==> src/rtl/fifo_asr_pkg.sv <==
// Shared constants and helpers for the fifo_asr one-hot-pointer FIFO.
// Error-flag indices are used only when FIFO_ASR_ERR_EN is defined.
package fifo_asr_pkg;

    localparam int ERR_OVF = 0;
    localparam int ERR_UDF = 1;

    // Width of an occupancy counter that must hold 0..n inclusive.
    function automatic int level_w(input int n);
        return $clog2(n + 1);
    endfunction

endpackage

==> src/rtl/fifo_asr_if.sv <==
// Push/pop/flush bus and registered status of fifo_asr.
// The master drives requests; the slave (the FIFO) drives data and status.
interface fifo_asr_if #(
    parameter int W = 32,
    parameter int N = 16
);
    localparam int LW = fifo_asr_pkg::level_w(N);

    // A push is taken when push=1 and the FIFO is not full, or is full but a
    // pop is taken in the same cycle. A pop is taken when pop=1 and the FIFO
    // is not empty, which pop_data_valid reports. pop_data is show-ahead, and
    // flush overrides both requests.
    logic          flush;
    logic          push;
    logic [W-1:0]  push_data;
    logic          pop;
    logic          pop_data_valid;
    logic [W-1:0]  pop_data;
    logic          empty_r;
    logic          full_r;
    logic          almost_empty_r;
    logic          almost_full_r;
    logic [LW-1:0] level_r;
    logic          overflow_r;
    logic          underflow_r;

    modport master (
        output flush, push, push_data, pop,
        input  pop_data_valid, pop_data, empty_r, full_r,
               almost_empty_r, almost_full_r, level_r, overflow_r, underflow_r
    );

    modport slave (
        input  flush, push, push_data, pop,
        output pop_data_valid, pop_data, empty_r, full_r,
               almost_empty_r, almost_full_r, level_r, overflow_r, underflow_r
    );

endinterface

==> src/rtl/fifo_asr_ptr.sv <==
// One-hot pointer register: returns to bit 0 on rst or clear, and rotates
// left by one position on each advance.
module fifo_asr_ptr #(
    parameter int N = 16
) (
    input  logic         clk,
    input  logic         rst,
    input  logic         clear,
    input  logic         adv,
    output logic [N-1:0] ptr
);

    always_ff @(posedge clk) begin
        if (rst || clear) begin
            ptr <= N'(1);
        end else if (adv) begin
            ptr <= {ptr[N-2:0], ptr[N-1]};
        end
    end

endmodule

==> src/rtl/fifo_asr.sv <==
// fifo_asr: single-clock show-ahead FIFO with one-hot pointers and registered status.
// Define FIFO_ASR_ERR_EN to enable sticky overflow/underflow flags.
module fifo_asr
    import fifo_asr_pkg::*;
#(
    parameter int W  = 32,
    parameter int N  = 16,
    parameter int AF = N - 2,
    parameter int AE = 1
) (
    input logic       clk,
    input logic       rst,
    fifo_asr_if.slave bus
);

    localparam int LW = level_w(N);
    localparam logic [LW-1:0] N_L  = LW'(N);
    localparam logic [LW-1:0] AF_L = LW'(AF);
    localparam logic [LW-1:0] AE_L = LW'(AE);

    generate
        if (N < 2 || AE >= AF) begin : g_bad_cfg
            $error("fifo_asr: illegal configuration (need N >= 2 and AE < AF)");
        end
    endgenerate

    logic [N-1:0]  wr_ptr;
    logic [N-1:0]  rd_ptr;
    logic          push_acc;
    logic          pop_acc;
    logic [LW-1:0] level_r;
    logic [LW-1:0] level_nxt;
    logic          empty_r;
    logic          full_r;
    logic          almost_empty_r;
    logic          almost_full_r;
    logic [W-1:0]  mem [N];
    logic [W-1:0]  head;

    // A full FIFO can still accept a push when the same cycle frees the head slot.
    assign pop_acc  = bus.pop & ~bus.flush & ~empty_r;
    assign push_acc = bus.push & ~bus.flush & (~full_r | pop_acc);

    fifo_asr_ptr #(.N(N)) u_wr_ptr (
        .clk   (clk),
        .rst   (rst),
        .clear (bus.flush),
        .adv   (push_acc),
        .ptr   (wr_ptr)
    );

    fifo_asr_ptr #(.N(N)) u_rd_ptr (
        .clk   (clk),
        .rst   (rst),
        .clear (bus.flush),
        .adv   (pop_acc),
        .ptr   (rd_ptr)
    );

    always_ff @(posedge clk) begin
        for (int i = 0; i < N; i++) begin
            if (push_acc && wr_ptr[i]) begin
                mem[i] <= bus.push_data;
            end
        end
    end

    always_comb begin
        head = '0;
        for (int i = 0; i < N; i++) begin
            if (rd_ptr[i]) begin
                head = head | mem[i];
            end
        end
    end

    always_comb begin
        if (bus.flush) begin
            level_nxt = '0;
        end else begin
            level_nxt = level_r + LW'(push_acc) - LW'(pop_acc);
        end
    end

    // Every status flag is registered from the next-state level, so all of
    // them change on the same edge as level_r.
    always_ff @(posedge clk) begin
        if (rst) begin
            level_r        <= '0;
            empty_r        <= 1'b1;
            full_r         <= 1'b0;
            almost_empty_r <= 1'b1;
            almost_full_r  <= 1'b0;
        end else begin
            level_r        <= level_nxt;
            empty_r        <= (level_nxt == '0);
            full_r         <= (level_nxt == N_L);
            almost_empty_r <= (level_nxt <= AE_L);
            almost_full_r  <= (level_nxt >= AF_L);
        end
    end

`ifdef FIFO_ASR_ERR_EN
    logic [ERR_UDF:0] err_r;

    // Sticky until rst; flush deliberately leaves the flags alone.
    always_ff @(posedge clk) begin
        if (rst) begin
            err_r <= '0;
        end else begin
            if (bus.push && !bus.flush && full_r && !pop_acc) begin
                err_r[ERR_OVF] <= 1'b1;
            end
            if (bus.pop && !bus.flush && empty_r) begin
                err_r[ERR_UDF] <= 1'b1;
            end
        end
    end

    assign bus.overflow_r  = err_r[ERR_OVF];
    assign bus.underflow_r = err_r[ERR_UDF];
`else
    assign bus.overflow_r  = 1'b0;
    assign bus.underflow_r = 1'b0;
`endif

    assign bus.pop_data_valid = pop_acc;
    assign bus.pop_data       = empty_r ? '0 : head;
    assign bus.empty_r        = empty_r;
    assign bus.full_r         = full_r;
    assign bus.almost_empty_r = almost_empty_r;
    assign bus.almost_full_r  = almost_full_r;
    assign bus.level_r        = level_r;

endmodule

==> src/flat_wrapper.sv <==
// flat-port wrapper written by rule: the top's interface ports become plain ports
module fifo_asr_flat import fifo_asr_pkg::*;
#(
    parameter int W  = 32,
    parameter int N  = 16,
    parameter int AF = N - 2,
    parameter int AE = 1
)
  (clk, rst, bus_flush, bus_push, bus_push_data, bus_pop, bus_pop_data_valid, bus_pop_data, bus_empty_r, bus_full_r, bus_almost_empty_r, bus_almost_full_r, bus_level_r, bus_overflow_r, bus_underflow_r);
  fifo_asr_if #(.W(W), .N(N)) bus_i ();
  input logic clk;
  input logic rst;
  input wire logic [$bits(bus_i.flush)-1:0] bus_flush;
  input wire logic [$bits(bus_i.push)-1:0] bus_push;
  input wire logic [$bits(bus_i.push_data)-1:0] bus_push_data;
  input wire logic [$bits(bus_i.pop)-1:0] bus_pop;
  output wire logic [$bits(bus_i.pop_data_valid)-1:0] bus_pop_data_valid;
  output wire logic [$bits(bus_i.pop_data)-1:0] bus_pop_data;
  output wire logic [$bits(bus_i.empty_r)-1:0] bus_empty_r;
  output wire logic [$bits(bus_i.full_r)-1:0] bus_full_r;
  output wire logic [$bits(bus_i.almost_empty_r)-1:0] bus_almost_empty_r;
  output wire logic [$bits(bus_i.almost_full_r)-1:0] bus_almost_full_r;
  output wire logic [$bits(bus_i.level_r)-1:0] bus_level_r;
  output wire logic [$bits(bus_i.overflow_r)-1:0] bus_overflow_r;
  output wire logic [$bits(bus_i.underflow_r)-1:0] bus_underflow_r;
  assign bus_i.flush = bus_flush;
  assign bus_i.push = bus_push;
  assign bus_i.push_data = bus_push_data;
  assign bus_i.pop = bus_pop;
  assign bus_pop_data_valid = bus_i.pop_data_valid;
  assign bus_pop_data = bus_i.pop_data;
  assign bus_empty_r = bus_i.empty_r;
  assign bus_full_r = bus_i.full_r;
  assign bus_almost_empty_r = bus_i.almost_empty_r;
  assign bus_almost_full_r = bus_i.almost_full_r;
  assign bus_level_r = bus_i.level_r;
  assign bus_overflow_r = bus_i.overflow_r;
  assign bus_underflow_r = bus_i.underflow_r;
  fifo_asr #(.W(W), .N(N), .AF(AF), .AE(AE)) u_core (.clk(clk), .rst(rst), .bus(bus_i));
endmodule
==> config.mk <==
export PLATFORM = ihp-sg13g2
export DESIGN_NAME = fifo_asr_flat
export DESIGN_NICKNAME = d
export VERILOG_FILES = /design/src/rtl/fifo_asr_pkg.sv /design/src/rtl/fifo_asr_if.sv /design/src/rtl/fifo_asr_ptr.sv /design/src/rtl/fifo_asr.sv /design/src/flat_wrapper.sv
export SDC_FILE = /design/constraint.sdc
export NUM_CORES = 1
export LEC_CHECK = 0
export BUFFER_PORTS_ARGS = -buffer_cell sg13g2_buf_2
export CAP_MARGIN = 15
export CORE_ASPECT_RATIO = 1.2
export CORE_MARGIN = 22
export CORE_UTILIZATION = 55
export CTS_BUF_LIST = sg13g2_buf_4
export CTS_CLUSTER_SIZE = 5
export DETAILED_ROUTE_END_ITERATION = 8
export GPL_TIMING_DRIVEN = 0
export HOLD_SLACK_MARGIN = 0.1
export PLACE_DENSITY = 0.78
export SYNTH_ARGS = -nofsm -noshare
export SYNTH_HDL_FRONTEND = slang
export SYNTH_SLANG_ARGS = --single-unit
export TNS_END_PERCENT = 30
==> constraint.sdc <==
create_clock -name clk -period 1.5 [get_ports clk]
set_input_delay 0.15 -clock clk [delete_from_list [all_inputs] [get_ports clk]]
set_output_delay 0.15 -clock clk [all_outputs]
set_load 0.05 [all_outputs]
**Word-level counts from Yosys, hierarchy flattened**

Memories as Yosys holds them, arrays and structs flattened.
Index checks and enable logic that the tools add are counted.

- Flip-flop bits (word level): 41
- RAM bits: 512
- Bits of input ports: 37
- Output and inout port bits: 44
- Memories: 1

Memories:

| memory | depth | width | rd ports | clocked after memory_dff | write ports | line | source |
|---|---|---|---|---|---|---|---|
| u_core.mem | 16 | 32 | 16 | 0 | 16 | fifo_asr.sv:37 | `logic [W-1:0] mem [N];` |

- Add/subtract/negate cells: 2
- Magnitude comparators: 2
- Eq/ne operators: 1
- Mux-type cells: 50
- Bitwise operators: 23
- Reduce and logical (&&, ||, !) cells: 18

Operator list:

| operator | number |
|---|---|
| $mux 32 | 17 |
| $or 32x32->32 | 15 |
| $mux 1 | 32 |
| $logic_and 1x1->1 | 16 |
| $add 5x1->5 | 1 |
| $eq 5x5->1 const B | 1 |
| $ge 5x4->1 const B | 1 |
| $le 5x1->1 const B | 1 |
| $logic_not 5->1 | 1 |
| $mux 5 | 1 |
| $sub 5x1->5 | 1 |
| $and 1x1->1 | 4 |
| $not 1->1 | 3 |
| $logic_or 1x1->1 | 1 |
| $or 1x1->1 | 1 |

**Depth between registers and ports, before layout**

An unclocked memory read counts as a cell.

- Depth in word-level cells: 33
- Gate-level depth with buffers: 10

**Modules after synthesis**

A second synthesis with hierarchy kept.

- Cells, all modules: 1840
- Area, all modules: 45480.8 um2

Modules (own cells, without submodules):

| module | instances | cells an instance | area each (um2) |
|---|---|---|---|
| fifo_asr | 1 | 1700 | 42781.0 |
| fifo_asr_ptr | 2 | 70 | 1349.9 |

**Worst setup path after synthesis**

Ideal clock, no wire load.

- Kind: register -> register
- Start point: register u_core.empty_r (netlist: u_core.bus.empty_r)
- End point: memory u_core.mem[3][4] (netlist: u_core.mem[0][100])
- Data arrival time: 1.299 ns
- Setup slack: 0.079 ns
- Stages on the path, launching flop included: 11
- Clock period less this slack: 1.421 ns
- Cell sequence: dfrbpq_1 -> buf_8 -> nand2b_1 -> buf_4 -> a21oi_1 -> buf_2 -> buf_4 -> nand2_1 -> buf_4 -> buf_4 -> mux2_1

RTL lines:

| item | line | source |
|---|---|---|
| start, declared | fifo_asr.sv:33 | `logic empty_r;` |
| start signal, assigned | fifo_asr.sv:96 | `empty_r <= (level_nxt == '0);` |
| end, declared | fifo_asr.sv:37 |  |

**Worst setup path after layout**

- Start point: register u_core.u_rd_ptr.ptr[4]
- End point: output bus_pop_data[0]

- Cells in the longest elaborated chain, start to end: 24

RTL lines:

| item | line | source |
|---|---|---|
| start, declared | fifo_asr_ptr.sv:10 | `output logic [N-1:0] ptr` |
| start signal, assigned | fifo_asr_ptr.sv:17 | `ptr <= {ptr[N-2:0], ptr[N-1]};` |
| $mux 32 (*) | fifo_asr.sv:71 | `if (rd_ptr[i]) begin` |
| $or 32x32->32 | fifo_asr.sv:72 | `head = head \| mem[i];` |
| $mux 32 (*) | fifo_asr.sv:71 |  |
| $or 32x32->32 | fifo_asr.sv:72 |  |
| $mux 32 (*) | fifo_asr.sv:71 |  |
| $or 32x32->32 | fifo_asr.sv:72 |  |
| $mux 32 (*) | fifo_asr.sv:71 |  |
| $or 32x32->32 | fifo_asr.sv:72 |  |
| [8 not listed] | - |  |
| $mux 32 (*) | fifo_asr.sv:71 |  |
| $or 32x32->32 | fifo_asr.sv:72 |  |
| $mux 32 (*) | fifo_asr.sv:71 |  |
| $or 32x32->32 | fifo_asr.sv:72 |  |
| $mux 32 (*) | fifo_asr.sv:71 |  |
| $or 32x32->32 | fifo_asr.sv:72 |  |
| $mux 32 (*) | fifo_asr.sv:71 |  |
| $mux 32 (*) | fifo_asr.sv:128 | `assign bus.pop_data = empty_r ? '0 : head;` |
| end, declared | flat_wrapper.sv:18 | `output wire logic [$bits(bus_i.pop_data)-1:0] bus_pop_data;` |

Mark *: on every way between the ends. The rest lies on a longest branch, timed or not.

==> flow_summary.toml <==
[run_status]
outcome = "complete, but fails checks"
failed_checks = "max-fanout violations, negative setup slack"

[route]
routed_wl_um = 126800
ant_nets = 0
routed_via_density = 6.882
drc = 0
drtPass1Iterations = 5
dr_total_vias = 19340
drt_iter0_drc = 2177
wire_per_inst_um = 45.12

[sta]
fin_hold_ws_ns = 0.2948
fmax_mhz = 559.2
slew_violations = 0
finalSetupViolCount = 38
fin_skew_ns = 0.02807
rsz0062_at_grt = "true"
tns_ns = -6.102
layout_setup_ws_ns = -0.2884
hold_viol = 0
tightest_slew_ns = 0.2444
maxSlewHeadroom_pct = 90.25
period_share_pct = 119.2
drv_fanout = 1
min_period_ns = 1.788

[yosys]
synth.top_cells.by_area = "dfrbpq_1 62%, mux2_1 21%, a22oi_1 6.4%"
synth_largest_area_cell = "dfrbpq_1"
yosysWarnings = 1
synth_cells = 1818
synth_sequential_area_ratio_pct = 62.10
syn_avg_cell_area_um2 = 24.00
syn-cell-area_mm2 = 0.04363
ys_types = 30
synth-seq-cells = 553
synth_top_area_share_pct = 62.10

[floorplan]
rows = 81
core-area_mm2 = 0.07863
n_tap_cell = 0
die_width_um = 301.1
io_pins = 81
die_y_um = 352.5
dieArea_mm2 = 0.1062
initial_utilization_pct = 55.49

[clock_tree]
cts_tree = "built"
cts_buffers = 128
clock_latency_ns = 0.50
cts_max_path_buffers = 3
h-tree-depth = 4
cts_root_buffer = "buf_4"
clk_pin_slew_ns = 0.04
clock_sinks = 553

[place]
dp_hpwl_um = 90390
numPlacedInstances = 2558
placed_cell_area_mm2 = 0.04908
gp_congestion = 0.4868
port_buffers = 44

[pwr]
leakagePower_nw = 1876
power.density_mw_per_mm2 = 505.3
ir_drop_mv = 6.652

[setup_path]
cpMostUsedCell = "buf_8"
startpoint_type = "register"
cpMaxStageDelayCell = "dfrbpq_2"
cp.required_ns = 1.35
path_buf_inv = 3
crit_path_end_kind = "output port"
criticalPathCategory = "register to output port"
cp_cell_sequence = "buf_4, buf_8, a22oi_1, nand4_1, nor2_1, nor2_2, buf_8"
crit_family = "simple AND/OR/NAND/NOR gates"
r2r_slack_ns = 0.02
slowest_delay_ns = 0.24
cp_max_fo = 8
cp_data_arrival_time_ns = 1.64

[global_routing]
grt.overflow.total = 0
grt_max_degree = 17
grt_usage_pct = 15.32
grt_pass1_wl_um = 172000
antenna_found_initial = 1
first_global_vias = 18630

[final_layout]
antenna_cells = 0
finalNonFillerCells = 2811
mostFrequentLayoutCells = "553 x tiehi, 536 x dfrbpq_1, 513 x mux2_1, 257 x a22oi_1, 207 x buf_4"
layout.nets = 2847
fin_area_mm2 = 0.05650
final_common_cell = "tiehi"
utilization_pct = 71.86
drive_gt1_share_pct = 18.68
area.growth.synth_to_final_pct = 29.49

[min_path]
hp-class = "input pin to register"

[flow_run]
drv_cap = 0
## synthesized netlist by cell type (all sizes together)
cell / number
dfrbpq: 553
mux2: 513
a22oi: 257
buf: 219
nor2: 71
nand2: 65
nand4: 65
a21oi: 35
nor3: 7
o21ai: 6
xnor2: 4
nand3: 3
or2: 3
and2: 2
and4: 2
nand2b: 2
nor2b: 2
a21o: 1
and3: 1
inv: 1
nand3b: 1
nor4: 1
or3: 1
tiehi: 1
tielo: 1
xor2: 1
## sequential cells by signal, indices dropped and copies added, names as in the netlist
register and cells:
u_core.mem 512, u_core.bus.full_r 1, u_core.bus.almost_full_r 1, u_core.bus.almost_empty_r 1, u_core.bus.level_r 5, u_core.u_rd_ptr.ptr 16
u_core.bus.empty_r 1, u_core.u_wr_ptr.ptr 16
## through the flow
step | power [mW] | worst slack [ns]
floorplan | 21.42 | 0.07870
global placement | 21.65 | -0.3915
detailed placement | 21.73 | -0.5697
CTS | 28.23 | -0.2625
global route | 29.03 | -0.4256
finish | 28.55 | -0.2884
## worst register-to-register path, stage delays in order, from the launching register on
cell      delay, ns
dfrbpq_2       0.21
nand2b_1       0.08
buf_4          0.10
a21oi_2        0.06
buf_4          0.11
nand2_1        0.06
buf_2          0.15
buf_2          0.20
buf_4          0.20
mux2_1         0.19
## report_power, final
part	switching, mW	internal (mW)
sequential	0.148	20.3
combinational	0.761	0.543
clock	3.61	3.14
total	4.52	24.0
## kinds of logic (layout without fill, tap and decap cells)
| kind of cell | count (synthesis) | in the layout | share of synthesized area (%) |
|---|---|---|---|
| and+or+nand+nor | 226 | 226 | 4.471 |
| other | 2 | 555 | 0.03327 |
| muxes | 513 | 513 | 21.34 |
| xor gates and xnor gates | 5 | 5 | 0.1664 |
| DFF | 553 | 553 | 62.10 |
| AOI/OAI and AO/OA | 299 | 299 | 7.273 |
| buffers and inverters | 220 | 660 | 4.617 |
## layer usage
layer | wire [µm] | up-vias | GRT usage (%)
Metal3 | 53620 | 1386 | 23.47
Metal2 | 57850 | 9353 | 36.46
Metal4 | 14630 | 66 | 2.917
Metal5 | 724 | - | 0.1040
Metal1 | - | 8539 | -
## final cells by class
type | instances | area (µm²)
buffer | 201 | 2872
clock buffer | 129 | 1872
clock inverter | 2 | 10.89
fill | 3080 | 22130
inverter | 1 | 5.443
multi-input combinational | 1043 | 14730
sequential | 553 | 27120
tie | 555 | 4028
timing repair buffer | 327 | 5853
## worst paths after layout
| path | depth (start not counted) | from | to |
|---|---|---|---|
| hold reg to reg | 2 | u_core.u_wr_ptr.ptr[12] | u_core.u_wr_ptr.ptr[12] |
| setup reg to reg | 9 | u_core.bus.empty_r | u_core.mem[1][51] |
| setup / recovery | 7 | u_core.u_rd_ptr.ptr[4] | bus_pop_data[0] |
| hold / removal | 3 | bus_push_data[5] | u_core.mem[0][229] |
## repair_timing
action                                  in CTS  in global routing
hold buffers                                37                  0
setup buffers                               74                 32
cloned                                       0                  0
pin swaps                                  103                 82
endpoints found under the setup margin     476                329
resized for setup                          536                126
endpoints found under the hold margin      269                  0
Note: power is estimated with default switching activity, not from simulation.
